$ cat src/rtl/card_pkg.sv
// Shared constants and types for the card blitter.
package card_pkg;

  localparam int unsigned CARD_W   = 16;
  localparam int unsigned CARD_H   = 32;
  localparam int unsigned SCREEN_W = 256;
  localparam int unsigned SCREEN_H = 240;

  typedef logic [2:0]  color_t;
  typedef logic [8:0]  card_addr_t;
  typedef logic [15:0] fb_addr_t;

  localparam color_t     TRANSP_COLOR = 3'b000;
  localparam card_addr_t CARD_LAST    = card_addr_t'(CARD_W * CARD_H - 1);

  typedef enum logic [1:0] {IDLE, READ, DRAIN, DONE} blit_state_t;

  typedef struct packed {
    color_t     pix;
    logic [3:0] col;
    logic [4:0] row;
  } skid_entry_t;

endpackage

$ cat src/rtl/card_blit_if.sv
// Request, card-memory and framebuffer signals of the card blitter.
interface card_blit_if;
  import card_pkg::*;

  logic       start;
  logic [7:0] x_pos;
  logic [7:0] y_pos;
  logic       busy;
  logic       done;
  logic       card_re;
  card_addr_t card_rAddr;
  color_t     card_dataOut;
  logic       fb_we;
  fb_addr_t   fb_addr;
  color_t     fb_data;
  logic       fb_grant;

  modport master (
    input  start, x_pos, y_pos, card_dataOut, fb_grant,
    output busy, done, card_re, card_rAddr, fb_we, fb_addr, fb_data
  );

  modport slave (
    output start, x_pos, y_pos, card_dataOut, fb_grant,
    input  busy, done, card_re, card_rAddr, fb_we, fb_addr, fb_data
  );

endinterface

$ cat src/rtl/card_blit_skid.sv
// Two-entry FIFO holding card pixels returned by the registered-read memory.
module card_blit_skid
  import card_pkg::*;
(
  input  logic        clock,
  input  logic        reset,
  input  logic        push,
  input  skid_entry_t push_data,
  input  logic        pop,
  output skid_entry_t head,
  output logic [1:0]  count
);

  skid_entry_t mem_q [2];
  logic        wr_ptr_q;
  logic        rd_ptr_q;
  logic [1:0]  count_q;

  always_ff @(posedge clock or posedge reset) begin
    if (reset) begin
      mem_q[0] <= '0;
      mem_q[1] <= '0;
      wr_ptr_q <= 1'b0;
      rd_ptr_q <= 1'b0;
      count_q  <= 2'd0;
    end else begin
      if (push) begin
        mem_q[wr_ptr_q] <= push_data;
        wr_ptr_q        <= ~wr_ptr_q;
      end
      if (pop) rd_ptr_q <= ~rd_ptr_q;
      count_q <= count_q + 2'(push) - 2'(pop);
    end
  end

  assign head  = mem_q[rd_ptr_q];
  assign count = count_q;

endmodule

$ cat src/rtl/card_blit_ctrl.sv
// Copies a 16x32 card bitmap into the framebuffer with right/bottom clipping.
// Define TRANSPARENT_EN to skip pixels equal to TRANSP_COLOR.
module card_blit_ctrl
  import card_pkg::*;
(
  input logic         clock,
  input logic         reset,
  card_blit_if.master bus
);

  blit_state_t state_q, state_d;
  card_addr_t  rd_cnt_q, rd_cnt_d;
  logic [7:0]  x_q, y_q;
  logic        pend_q;
  logic [3:0]  pend_col_q;
  logic [4:0]  pend_row_q;

  skid_entry_t head;
  skid_entry_t push_data;
  logic [1:0]  skid_cnt;
  logic        head_valid, clipped, pop, issue;
  logic [8:0]  sx, sy;
  logic [2:0]  occ;

  assign push_data = '{pix: bus.card_dataOut, col: pend_col_q, row: pend_row_q};

  card_blit_skid u_skid (
    .clock     (clock),
    .reset     (reset),
    .push      (pend_q),
    .push_data (push_data),
    .pop       (pop),
    .head      (head),
    .count     (skid_cnt)
  );

  assign head_valid = (skid_cnt != 2'd0);
  assign sx         = {1'b0, x_q} + {5'd0, head.col};
  assign sy         = {1'b0, y_q} + {4'd0, head.row};

  always_comb begin
    clipped = (sx >= 9'(SCREEN_W)) || (sy >= 9'(SCREEN_H));
`ifdef TRANSPARENT_EN
    if (head.pix == TRANSP_COLOR) clipped = 1'b1;
`endif
  end

  // Clipped pixels retire without waiting for the arbiter.
  assign pop         = head_valid && (clipped || bus.fb_grant);
  assign bus.fb_we   = head_valid && !clipped;
  assign bus.fb_addr = bus.fb_we ? {sy[7:0], sx[7:0]} : '0;
  assign bus.fb_data = bus.fb_we ? head.pix : '0;

  // Counting this cycle's pop keeps the pipe full at one pixel per clock.
  assign occ   = 3'(skid_cnt) + 3'(pend_q) - 3'(pop);
  assign issue = (state_q == READ) && (occ < 3'd2);

  assign bus.card_re    = issue;
  assign bus.card_rAddr = rd_cnt_q;
  assign bus.busy       = (state_q == READ) || (state_q == DRAIN);
  assign bus.done       = (state_q == DONE);

  always_comb begin
    state_d  = state_q;
    rd_cnt_d = rd_cnt_q;
    unique case (state_q)
      IDLE: begin
        if (bus.start) begin
          state_d  = READ;
          rd_cnt_d = '0;
        end
      end
      READ: begin
        if (issue) begin
          rd_cnt_d = rd_cnt_q + 9'd1;
          if (rd_cnt_q == CARD_LAST) state_d = DRAIN;
        end
      end
      DRAIN: begin
        if (!pend_q && !head_valid) state_d = DONE;
      end
      DONE:    state_d = IDLE;
      default: state_d = IDLE;
    endcase
  end

  always_ff @(posedge clock or posedge reset) begin
    if (reset) begin
      state_q    <= IDLE;
      rd_cnt_q   <= '0;
      x_q        <= 8'd0;
      y_q        <= 8'd0;
      pend_q     <= 1'b0;
      pend_col_q <= 4'd0;
      pend_row_q <= 5'd0;
    end else begin
      state_q    <= state_d;
      rd_cnt_q   <= rd_cnt_d;
      pend_q     <= issue;
      pend_col_q <= rd_cnt_q[3:0];
      pend_row_q <= rd_cnt_q[8:4];
      if (state_q == IDLE && bus.start) begin
        x_q <= bus.x_pos;
        y_q <= bus.y_pos;
      end
    end
  end

endmodule
$ cat src/flat_wrapper.sv
// flat-port wrapper written by rule: the top's interface ports become plain ports
module card_blit_ctrl_flat import card_pkg::*;
  (clock, reset, bus_start, bus_x_pos, bus_y_pos, bus_card_dataOut, bus_fb_grant, bus_busy, bus_done, bus_card_re, bus_card_rAddr, bus_fb_we, bus_fb_addr, bus_fb_data);
  card_blit_if bus_i ();
  input logic clock;
  input logic reset;
  input wire logic [$bits(bus_i.start)-1:0] bus_start;
  input wire logic [$bits(bus_i.x_pos)-1:0] bus_x_pos;
  input wire logic [$bits(bus_i.y_pos)-1:0] bus_y_pos;
  input wire logic [$bits(bus_i.card_dataOut)-1:0] bus_card_dataOut;
  input wire logic [$bits(bus_i.fb_grant)-1:0] bus_fb_grant;
  output wire logic [$bits(bus_i.busy)-1:0] bus_busy;
  output wire logic [$bits(bus_i.done)-1:0] bus_done;
  output wire logic [$bits(bus_i.card_re)-1:0] bus_card_re;
  output wire logic [$bits(bus_i.card_rAddr)-1:0] bus_card_rAddr;
  output wire logic [$bits(bus_i.fb_we)-1:0] bus_fb_we;
  output wire logic [$bits(bus_i.fb_addr)-1:0] bus_fb_addr;
  output wire logic [$bits(bus_i.fb_data)-1:0] bus_fb_data;
  assign bus_i.start = bus_start;
  assign bus_i.x_pos = bus_x_pos;
  assign bus_i.y_pos = bus_y_pos;
  assign bus_i.card_dataOut = bus_card_dataOut;
  assign bus_i.fb_grant = bus_fb_grant;
  assign bus_busy = bus_i.busy;
  assign bus_done = bus_i.done;
  assign bus_card_re = bus_i.card_re;
  assign bus_card_rAddr = bus_i.card_rAddr;
  assign bus_fb_we = bus_i.fb_we;
  assign bus_fb_addr = bus_i.fb_addr;
  assign bus_fb_data = bus_i.fb_data;
  card_blit_ctrl u_core (.clock(clock), .reset(reset), .bus(bus_i));
endmodule
$ cat config.mk
export PLATFORM = ihp-sg13g2
export DESIGN_NAME = card_blit_ctrl_flat
export DESIGN_NICKNAME = d
export VERILOG_FILES = /design/src/rtl/card_pkg.sv /design/src/rtl/card_blit_if.sv /design/src/rtl/card_blit_skid.sv /design/src/rtl/card_blit_ctrl.sv /design/src/flat_wrapper.sv
export SDC_FILE = /design/constraint.sdc
export NUM_CORES = 1
export LEC_CHECK = 0
export BUFFER_PORTS_ARGS = -buffer_cell sg13g2_buf_2
export CAP_MARGIN = 0
export CELL_PAD_IN_SITES_DETAIL_PLACEMENT = 0
export CELL_PAD_IN_SITES_GLOBAL_PLACEMENT = 1
export CORE_ASPECT_RATIO = 1.5
export CORE_MARGIN = 20
export CORE_UTILIZATION = 46
export DETAILED_ROUTE_END_ITERATION = 12
export GPL_TIMING_DRIVEN = 0
export PLACE_DENSITY = 0.82
export SLEW_MARGIN = 20
export SYNTH_ARGS = -nofsm -noshare
export SYNTH_HDL_FRONTEND = slang
export SYNTH_SLANG_ARGS = --single-unit
$ cat constraint.sdc
create_clock -name clock -period 2.25 [get_ports clock]
set_input_delay 0.1125 -clock clock [delete_from_list [all_inputs] [get_ports clock]]
set_output_delay 0.1125 -clock clock [all_outputs]
set_load 0.1 [all_outputs]
==> run summary, run 1 <==
The flow ran to the end, but the final reports show violations. The final reports fail on max-fanout violations, negative setup slack. The total number of H-tree levels is 4. After synthesis, the largest family of logic cells by area is simple AND/OR/NAND/NOR gates. The number of max-fanout violations in the final report came out at 1. In this run the tool buffered the top-level ports with 54 buffer cells.

In this run the static leakage power is 321 nW. The wire length on Metal4 is 239 um. The number of tapcells is 0. The filler cell count in the final layout came out at 544. The worst register-to-register path has a depth of 17.

The number of library cell types mapped by synthesis came out at 25. The worst register-to-register path has a setup slack of approximately 0.02 ns. Of all cell types, the one taking the most synthesized area is sg13g2_dfrbpq_1.

Entering global routing, the biggest net connects 17 pins. The synthesized netlist devotes 14.3% of its cell area to simple gates. The max-cap check violation count is 0. The final count of hold timing violations is 0. The count of antenna-violating nets left after detailed routing is 0.

The tree is rooted in a sg13g2_buf_4. The worst setup path is captured at an output pin. Counting every instance in the synthesized netlist gives between 300 and 400. The pre-CTS setup slack is -0.357 ns. The total number of vias is 2730. The worst-case headroom to the max-slew limit is 87.7%. Following the worst setup path forward leads to its endpoint at bus_fb_addr[8].

The endpoint required time on the critical path came out at 2.14 ns. The starting density of the core came out at 48.3%. The die outline height came out at 179 um. Sorting the synthesized cells by how often they occur yields 65 x sg13g2_dfrbpq_1, 43 x sg13g2_mux2_1, 32 x sg13g2_nor2_1, 28 x sg13g2_o21ai_1, 22 x sg13g2_nand2_1.

On the critical path, the stage with the largest delay is an instance of sg13g2_or4_1. The worst min-delay path class is in2reg. The layout-stage area growth over the synthesis result is 41.4%.

In this run, CTS created clock tree buffers numbering 17. The first-pass detailed-route iteration total came out at 4. The area inside the core boundary came out at 12200 um2.

The multiplexer share of the synthesized area came out at between 10% and 20%. The post-route total power is 6.49 mW. In this run the number of cells on the critical path is 15. The post-synthesis share of cell area spent on xor and xnor gates is 4.93%.

The critical path goes through buf_8 > buf_16 > mux2_1 > a22oi_1 > buf_1 > a221oi_1 > or4_1 > a22oi_1 > nand2b_1 > buf_2 > buf_8 > buf_1 > inv_2 > and3_1 > buf_8. The repair_antennas step left the layout with diodes totalling 0. The part of the cycle the worst path needs is 101%. The worst clock skew on the final layout came out at 0.00486 ns. Sorting the synthesized cells by area gives the leading types as sg13g2_dfrbpq_1 54%, sg13g2_mux2_1 13%, sg13g2_o21ai_1 4.3%. The HPWL after detailed placement is 8220 um.

For this run, the slowest stage of the critical path takes ~0.26 ns. The category of the worst setup path launch point is a flip-flop. The sequential element share of the synthesized area is 54.1%. The global-route wire length before repair is 17400 um.

The endpoint of the worst-slack reg-to-reg timing path is u_core.bus.card_rAddr[0]. The complex-gate fraction of the synthesized area is roughly a tenth. Across all hold checks on the routed design, the worst slack comes to 0.152 ns. The number of global-route vias before repair is 2665. The critical path starts at u_core.u_skid.rd_ptr_q. In the post-route analysis, the smallest setup slack over all paths is -0.0274 ns.

After detailed routing, the total wire length is 11600 um. Synthesis inferred 65 register bits. The number of buffer and inverter instances along the worst setup path is 8. The worst hold path passes through 4 cells. The final estimated routing congestion in global placement is 0.508. In this run the critical register-to-register path is launched from u_core.u_skid.rd_ptr_q.

For this run, the post-layout net count is 501. The synthesized area per cell came out at 18.6 um2. The setup path with the least slack is of type reg2out. For this run, the number of Yosys warnings is 1. The clock transition at the registers of the reported paths is 0.03 ns. The total Metal3 wirelength after detailed routing came out at 4100 um.

STA puts the critical path data arrival time at 2.16 ns. The post-synthesis net count is around 340. The cell area power density is 780 nW/um2. On the critical path the largest part of the delay comes from buffers and inverters. The total overflow reported by the global router came out at 0.

Row generation in the floorplan step produced 35 rows. The fraction of layout cells with a size suffix above 1 came out at 23.8%. The area of the die came out at between 20000 and 25000 um2. The number of DRC violations after detailed routing came out at 0. The number of max-slew violations in the final report is 0. The number of antenna violations at the first check in global routing is 0. Of all nets on the critical path, the largest fanout is 8.

The Metal2 layer wirelength in the final routing is between 7000 and 8000 um. Of the post-synthesis cell area, the dominant cell type holds 54.1%. The most used flip-flop cell after synthesis is sg13g2_dfrbpq_1. The final cell utilization of the core came out at between 60% and 70%. After routing, the total negative slack on setup checks comes to -0.0274 ns.

TritonCTS built the clock tree. The final routed wire length divided by cell count came out at 23.6 um. At the pin with the least slew margin, the transition time is 0.308 ns. The clock net in this run drives a total of 65 sinks. The minimum period implied by the final worst setup slack came out at approximately 2.3 ns. The final number of setup-violating endpoints came out at 1. The post-synth design cell area came out at 5890 um2.

The post-detailed-route via-to-cell ratio came out at between 5 and 6. The maximum clock rate came out at 439 MHz. Pin placement for this block handled between 50 and 60 I/O pins. For this run, the total global-route usage over all layers was measured as 6.74%. The later pin in the worst-skew pair is clocked with a latency of 0.33 ns. Counting stages on the worst path, the most repeated cell is sg13g2_buf_8. sg13g2_dfrbpq_1 is the most common cell in the netlist. The clock tree buffer depth is 2.

The largest voltage drop on the vdd net is 6.64 mV. Setup repair after global routing could not meet its margin everywhere. The floorplan step set the die width to between 100 and 150 um.

After the first detailed-routing iteration, the DRC count stood at about 170.
final cells by class:
class                   count  area (um2)  area share, %
plain buffers              10         132           1.59
multi-input cells         224        2630           31.6
repair buffers            144        1810           21.8
flip-flops and latches     65        3190           38.3
inverters                  16        88.9           1.07
clock buffers              17         392           4.71
clock inverters            15        81.6          0.981
metrics by stage:
step                      cells  cell area [um2]
final                       491             8320
after global routing        491             8320
after CTS                   465             7710
after detailed placement    393             6550
after global placement      370             6380
after floorplan             316             5890
kinds of logic after synthesis:
group,Yosys count
simple gates,100
flops,65
compound gates,61
mux,43
buf+inv,27
xor+xnor,20
timing repair:
| item | in CTS | in global routing |
|---|---|---|
| setup endpoints to repair | 31 | 29 |
| pin swaps | 9 | 33 |
| hold buffers | 19 | 0 |
| setup buffers | 22 | 30 |
| resized for setup | 41 | 58 |
| endpoints found under the hold margin | 22 | 0 |
worst reg2reg max path, stage by stage, from the launching register on:
cell,delay [ns]
sg13g2_dfrbpq_2,0.20
sg13g2_buf_8,0.08
sg13g2_buf_16,0.07
sg13g2_mux2_1,0.16
sg13g2_a22oi_1,0.13
sg13g2_buf_1,0.11
sg13g2_a221oi_1,0.07
sg13g2_or4_1,0.26
sg13g2_buf_1,0.09
sg13g2_a221oi_1,0.14
sg13g2_buf_2,0.12
sg13g2_o21ai_1,0.08
sg13g2_buf_1,0.08
sg13g2_buf_2,0.08
sg13g2_o21ai_1,0.09
sg13g2_buf_2,0.12
sg13g2_buf_8,0.09
sg13g2_mux2_1,0.15
how the worst min path moves through the flow:
stage | startpoint | end | slack [ns]
2_1_floorplan | bus_x_pos[2] | u_core.x_q[2] | 0.21
3_3_place_gp | u_core.bus.card_rAddr[4] | u_core.pend_row_q[0] | 0.22
3_5_place_dp | u_core.bus.card_rAddr[4] | u_core.pend_row_q[0] | 0.22
4_1_cts | bus_start | u_core.y_q[6] | 0.14
5_1_grt | bus_start | u_core.y_q[6] | 0.15
6_report | bus_start | u_core.y_q[6] | 0.15
layer usage:
metal   share of wire, %  track usage [%]
Metal5                 0                0
Metal4               2.1           0.0811
Metal3                35             8.72
Metal2                63             19.7
cell usage in the layout (no fill, tap or decap), types with 6 or more instances in the layout:
cell type / count
sg13g2_nor2b_1: 7
sg13g2_nand2b_1: 7
sg13g2_dlygate4sd3_1: 19
sg13g2_a21oi_1: 14
sg13g2_and2_1: 10
sg13g2_buf_8: 40
sg13g2_buf_1: 65
sg13g2_xnor2_1: 15
sg13g2_inv_1: 30
sg13g2_o21ai_1: 28
sg13g2_dfrbpq_1: 64
sg13g2_nor2_1: 14
sg13g2_mux2_1: 43
sg13g2_nor2_2: 18
sg13g2_a21oi_2: 6
sg13g2_nand2_1: 21
sg13g2_nand3_1: 6
sg13g2_buf_2: 41
where the power goes:
group          total [mW]  internal, mW  switching (mW)
Sequential           2.21          2.05           0.167
Clock               0.883         0.555           0.328
Combinational        3.40          1.49            1.91
Total                6.49          4.09            2.40
sequential cells by signal, summed over array words and instances (netlist names):
name                    count
u_core.u_skid.mem_q        24
u_core.pend_q               1
u_core.u_skid.wr_ptr_q      1
u_core.pend_col_q           4
u_core.u_skid.count         2
u_core.pend_row_q           5
u_core.state_q              2
u_core.u_skid.rd_ptr_q      1
u_core.y_q                  8
u_core.bus.card_rAddr       9
u_core.x_q                  8
(Power assumes the default switching activity.)
==> inputs of run 2 (changes only) <==
SKIP_LAST_GASP = 1   (was unset)
==> run summary, run 2 (synthesized netlist as in run 1, its figures left out) <==
The run finished, with violations left. The final reports fail on max-fanout violations, negative setup slack. The final cell utilization of the core is between 60 and 70%. The global-route wire length before repair is 17400 um. The total inserted antenna cells came out at 0. The clock transition at the registers of the reported paths came out at ~0.030 ns. Across the run, the number of max-cap violations was 0. Power spread over the standard cell area amounts to 778 nW/um2. The static leakage power is 323 nW.

At the pin with the least slew margin, the transition time is 0.307 ns. STA classifies the critical path endpoint as an output pin. The fraction of layout cells with a size suffix above 1 is 22.0%. The least setup slack across all paths after layout is -0.0422 ns. The layout-stage area growth over the synthesis result is 40.9%. The number of global-route vias before repair is 2665. The worst setup path is of the reg2out kind. The routed design uses 4100 um of Metal3 wire. Setup repair after global routing could not meet its margin everywhere. The clock tree buffer depth is 2. The die outline height is 179 um.

The number of antenna violations at the first check in global routing was 0. The starting density of the core came out at 48.3%. The final routed wire length divided by cell count came out at 23.5 um. The arrival time of the worst setup path is 2.18 ns. The final number of setup-violating endpoints is 4.

The area inside the core boundary is 12200 um2. The biggest fanout along the worst timing path came out at 8. The CTS buffer count is 17. The die covers 23600 um2. Global routing finished with a remaining overflow of 0. The number of nets in the layout came out at roughly 500. The worst-case headroom to the max-slew limit is 87.8%. CTS saw 65 sinks.

The worst-case IR drop observed on VDD is 6.64 mV. The number of max-slew violations in the final report came out at 0. The number of tapcells is 0. In this run the remaining antenna-violating nets after routing total 0. The tree is rooted in a sg13g2_buf_4. The clock tree from TritonCTS is built. The horizontal die dimension is 132 um. The total number of vias came out at 2744. The largest register by flop count is u_core.u_skid.mem_q.

The number of I/O pins came out at between 50 and 60. The final estimated routing congestion in global placement is 0.508. The worst path in the final design needs a cycle of 2.29 ns, including I/O delays and setup.

The number of flip-flops under the largest register name came out at 24. The final wirelength is 11500 um. At the later pin of the worst-skew pair, clock insertion delay measures 0.33 ns. The count of buffers added on input and output ports is 54. The worst hold margin came out at 0.146 ns.

Setup total negative slack on the finished layout was measured at -0.112 ns. In this run the worst hold path is classified as in2reg. The first TritonRoute pass finished after 4 iterations. The post-route total power came out at about 6.5 mW. The cell total after placement is 393.

The worst clock skew on the final layout came out at 0.00475 ns. The finished layout holds 491 standard cells, fillers aside. The most common cell after layout, fill and taps aside is sg13g2_buf_1. The part of the cycle the worst path needs came out at 102%. The total number of H-tree levels came out at 4. The maximum clock rate came out at 436 MHz. The maximum number of pins on one net before global-route repair is 17. The number of DRC violations after detailed routing is 0. The endpoint required time on the critical path is roughly 2.1 ns. The number of max-fanout violations in the final report is 1. The wire length on Metal4 is 369 um.

The wire-length estimate of the detail-placed layout is ~8200 um. The final count of hold timing violations is 0. The overall track demand over capacity in global routing is approximately 6.7%. Leaving out fill and tap cells, the most frequent cells in the layout are 67 x sg13g2_buf_1, 64 x sg13g2_dfrbpq_1, 43 x sg13g2_mux2_1. The worst setup path is launched from a flip-flop. The post-detailed-route via-to-cell ratio is 5.59. The placement row count is 35. The Metal2 layer wirelength in the final routing is 7080 um. The starting DRC count in detailed routing came out at 149.
[run 2: metal layers]
layer	vias to the layer above	part of all wire (%)	global-route usage (%)
Metal5	-	0	0
Metal4	0	3.2	0.0811
Metal3	71	35	8.72
Metal2	1197	61	19.7
Metal1	1476	-	-
[run 2: cell type report]
cell class / count / area [um2]
fill: 541 / 3900
sequential: 65 / 3190
multi-input combinational: 224 / 2600
timing repair buffer: 144 / 1810
clock buffer: 17 / 392
buffer: 10 / 132
inverter: 16 / 88.9
clock inverter: 15 / 81.6
[run 2: report_power, final]
part	internal [mW]	switching (mW)
combinational	1.47	1.89
clock	0.555	0.328
sequential	2.05	0.165
[run 2: final timing paths]
path	slack (ns)	startpoint	cells past startpoint	endpoint
max	-0.04	u_core.u_skid.rd_ptr_q	15	bus_fb_addr[8]
min	0.15	bus_start	4	u_core.y_q[6]
max reg2reg	0.02	u_core.u_skid.rd_ptr_q	17	u_core.bus.card_rAddr[0]
min reg2reg	0.23	u_core.bus.card_rAddr[4]	0	u_core.pend_row_q[0]
max in group asynchronous	1.63	reset	5	u_core.bus.card_rAddr[5]
min in group asynchronous	0.19	reset	3	u_core.y_q[0]
[run 2: stage by stage]
step                cell area (um2)  setup slack (ns)
finish                         8290           -0.0422
global route                   8290            -0.196
CTS                            7710           0.00741
detailed placement             6550            -0.357
global placement               6380            0.0381
floorplan                      5890            0.0866
[run 2: timing repair]
item                                   CTS  global route
setup buffers                           22            30
setup endpoints to repair               31            29
pin swaps                                9            30
endpoints found under the hold margin   22             0
resized for setup                       41            49
hold buffers                            19             0
[run 2: critical path, stage by stage, from the launching register on]
cell and delay, ns:
sg13g2_dfrbpq_2 0.20, sg13g2_buf_8 0.08, sg13g2_buf_16 0.07, sg13g2_mux2_1 0.16, sg13g2_a22oi_1 0.14, sg13g2_buf_1 0.11, sg13g2_a221oi_1 0.07, sg13g2_or4_1 0.26
sg13g2_a22oi_1 0.11, sg13g2_nand2b_1 0.09, sg13g2_buf_2 0.10, sg13g2_buf_8 0.08, sg13g2_buf_1 0.08, sg13g2_inv_2 0.06, sg13g2_and3_1 0.13, sg13g2_buf_8 0.11
==> inputs of run 3 (changes only) <==
CTS_BUF_LIST = sg13g2_buf_16   (was unset)
RECOVER_POWER = 50   (was unset)
==> run summary, run 3 (synthesized netlist as in run 1, its figures left out) <==
TritonCTS built the clock tree. The total number of vias is between 2000 and 3000. The largest register by flop count is u_core.u_skid.mem_q. The Metal2 layer wirelength in the final routing is around 6400 um. The global-route wire length before repair is 16800 um. For the final database, setup skew stands at 0.00549 ns. The clock latency on the worst-skew pair came out at between 0.2 and 0.25 ns. The final estimated routing congestion in global placement is 0.508. The maximum number of pins on one net before global-route repair came out at 17. The setup path with the least slack is of type reg2reg. The switching power as a share of total power came out at 35.8%. The number of max-fanout violations in the final report is 1. The number of global-route vias before repair came out at 2580.

In this run the clock root is driven by a sg13g2_buf_16. The path class of the tightest hold or removal check is in2reg. The library cells used most frequently in the layout, excluding fill and tap cells, are 64 x sg13g2_dfrbpq_1, 48 x sg13g2_buf_1, 48 x sg13g2_buf_2.

The number of antenna violations at the first check in global routing was 0. The number of nets in the layout came out at ~460. Cell internal power was estimated by the tool at 4.22 mW. The total number of H-tree levels is 4. The worst hold margin came out at 0.0622 ns. The final cell utilization of the core is 64.4%.

The max-cap check violation count came out at 0. In this run the static leakage power is around 340 nW. Relative to the synthesized area, the layout overhead comes to 33.3%. The cell area power density came out at between 800 and 900 nW/um2. Detailed placement ended at an HPWL of approximately 8200 um.

The biggest fanout along the worst timing path came out at 8. The post-route total power is 6.57 mW. STA classifies the critical path endpoint as a flip-flop. The number of max-slew violations in the final report came out at 0. The number of I/O pins is 55. The total overflow reported by the global router came out at 0. The worst setup path is launched from a flip-flop. Port buffering added 54 buffers. The number of DRC violations after detailed routing came out at 0. The filler cell count in the final layout came out at 579. The minimum period implied by the final worst setup slack is 2.11 ns. The first-pass detailed-route iteration total is 4. The proportion of power drawn by combinational gates came out at 43.0%. The detailed router finished its first iteration with 195 violations. The largest voltage drop on the vdd net is 5.62 mV.

The total Metal3 wirelength after detailed routing came out at 3910 um. The number of sinks driven by the clock tree came out at 65. The checks that failed: max-fanout violations.

The post-detailed-route via-to-cell ratio is 5.75. The area of the die came out at roughly 24000 um2. Of the cells placed in the final design, the portion with a size suffix greater than 1 is 21.4%. The part of the cycle the worst path needs came out at 93.9%.

The starting density of the core is 48.3%. The clock network is responsible for 23.2% of the overall power. The count of antenna-violating nets left after detailed routing came out at 0. The maximum clock rate came out at 473 MHz. The wire length on Metal4 is 331 um. The total inserted antenna cells is 0. The arrival time of the worst setup path is 2.20 ns.

The number of tapcells came out at 0. The clock transition at the registers of the reported paths came out at 0.02 ns. The sequential cell fraction of total power came out at 33.8%. The worst-case headroom to the max-slew limit is 83.3%. The switching power summed over all nets came out at roughly 2.4 mW. The number of flip-flops under the largest register name came out at 24. The die outline height is approximately 180 um. The final routed wire length divided by cell count is ~24 um. The slew at the pin closest to its max-slew limit came out at 0.419 ns. The placement row count is 35. The highest routed metal layer is Metal4. In this run the standard cell core region covers ~12000 um2.

The flow ran to the end, but the final reports show violations. The count of hold buffers inserted by post-cts repair is 0. For this run, the total global-route usage over all layers was measured as between 6 and 7%.

The CTS buffer count is 17. The endpoint required time on the critical path came out at between 2 and 2.5 ns. Leaving out fill and tap cells, the most frequent cell in the layout is sg13g2_dfrbpq_1. The clock passes through at most 2 buffers. The final count of hold timing violations came out at 0. Setup violations remaining at the end of the flow were counted as 0. The die is 132 um wide. The final wirelength is 10700 um.
run 3: cell count changes in the layout (fill, tap and decap cells not counted), sizes merged:
cell / previous run / this run
buf: 152 / 129
dlygate4sd3: 19 / 0
run 3: final timing paths:
path	cells past startpoint	endpoint	slack, ns	start
worst max register to register	15	u_core.bus.card_rAddr[0]	0.14	u_core.u_skid.rd_ptr_q
worst max-delay path	15	u_core.bus.card_rAddr[0]	0.14	u_core.u_skid.rd_ptr_q
max in group asynchronous	5	u_core.u_skid.mem_q[18]	1.51	reset
worst min register to register	0	u_core.pend_row_q[0]	0.23	u_core.bus.card_rAddr[4]
worst min-delay path	3	u_core.x_q[2]	0.06	bus_x_pos[2]
min in group asynchronous	3	u_core.u_skid.mem_q[9]	0.31	reset
run 3: cell type report:
| cell class | instances | area, um2 | share of cell area (%) |
|---|---|---|---|
| flip-flops and latches | 65 | 3190 | 40.6 |
| multi-input cells | 224 | 2570 | 32.8 |
| repair buffers | 102 | 1060 | 13.5 |
| clock buffers | 17 | 771 | 9.83 |
| inverters | 16 | 87.1 | 1.11 |
| plain buffers | 10 | 85.3 | 1.09 |
| clock inverters | 15 | 81.6 | 1.04 |
run 3: worst max-delay path: stages, from the launching register on:
cell	delay [ns]
sg13g2_dfrbpq_2	0.21
sg13g2_buf_16	0.09
sg13g2_mux2_1	0.16
sg13g2_a22oi_1	0.12
sg13g2_buf_2	0.11
sg13g2_a221oi_1	0.06
sg13g2_or4_1	0.25
sg13g2_buf_2	0.10
sg13g2_a221oi_1	0.13
sg13g2_buf_2	0.12
sg13g2_o21ai_1	0.09
sg13g2_buf_1	0.10
sg13g2_o21ai_1	0.09
sg13g2_buf_2	0.12
sg13g2_buf_8	0.09
sg13g2_mux2_1	0.15
run 3: metal layers:
| layer | GRT usage (%) | vias to the layer above |
|---|---|---|
| Metal3 | 8.32 | 47 |
| Metal1 | - | 1408 |
| Metal4 | 0.122 | 0 |
| Metal2 | 19.4 | 1125 |
| Metal5 | 0 | - |
run 3: repair_timing:
action / in CTS / in global routing
setup buffers: 17 / 10
resized for setup: 30 / 23
setup endpoints to repair: 31 / 25
pin swaps: 6 / 10
run 3: metrics by stage:
| step | instances | setup TNS, ns | worst slack [ns] | cell area (um2) |
|---|---|---|---|---|
| finish | 449 | 0 | 0.138 | 7850 |
| CTS | 442 | 0 | 0.0206 | 7690 |
| global placement | 370 | 0 | 0.0381 | 6380 |
| global route | 449 | -0.0153 | -0.0153 | 7850 |
| floorplan | 316 | 0 | 0.0866 | 5890 |
| detailed placement | 393 | -5.44 | -0.357 | 6550 |
run 3: power groups by stage:
| stage | sequential (mW) | clock [mW] | combinational (mW) |
|---|---|---|---|
| final | 2.22 | 1.52 | 2.83 |
| after global routing | 2.26 | 1.59 | 2.98 |
| after CTS | 2.22 | 1.54 | 2.72 |
| after detailed placement | 2.23 | 0 | 2.44 |
| after global placement | 2.22 | 0 | 2.37 |
| after floorplan | 2.36 | 0 | 1.82 |
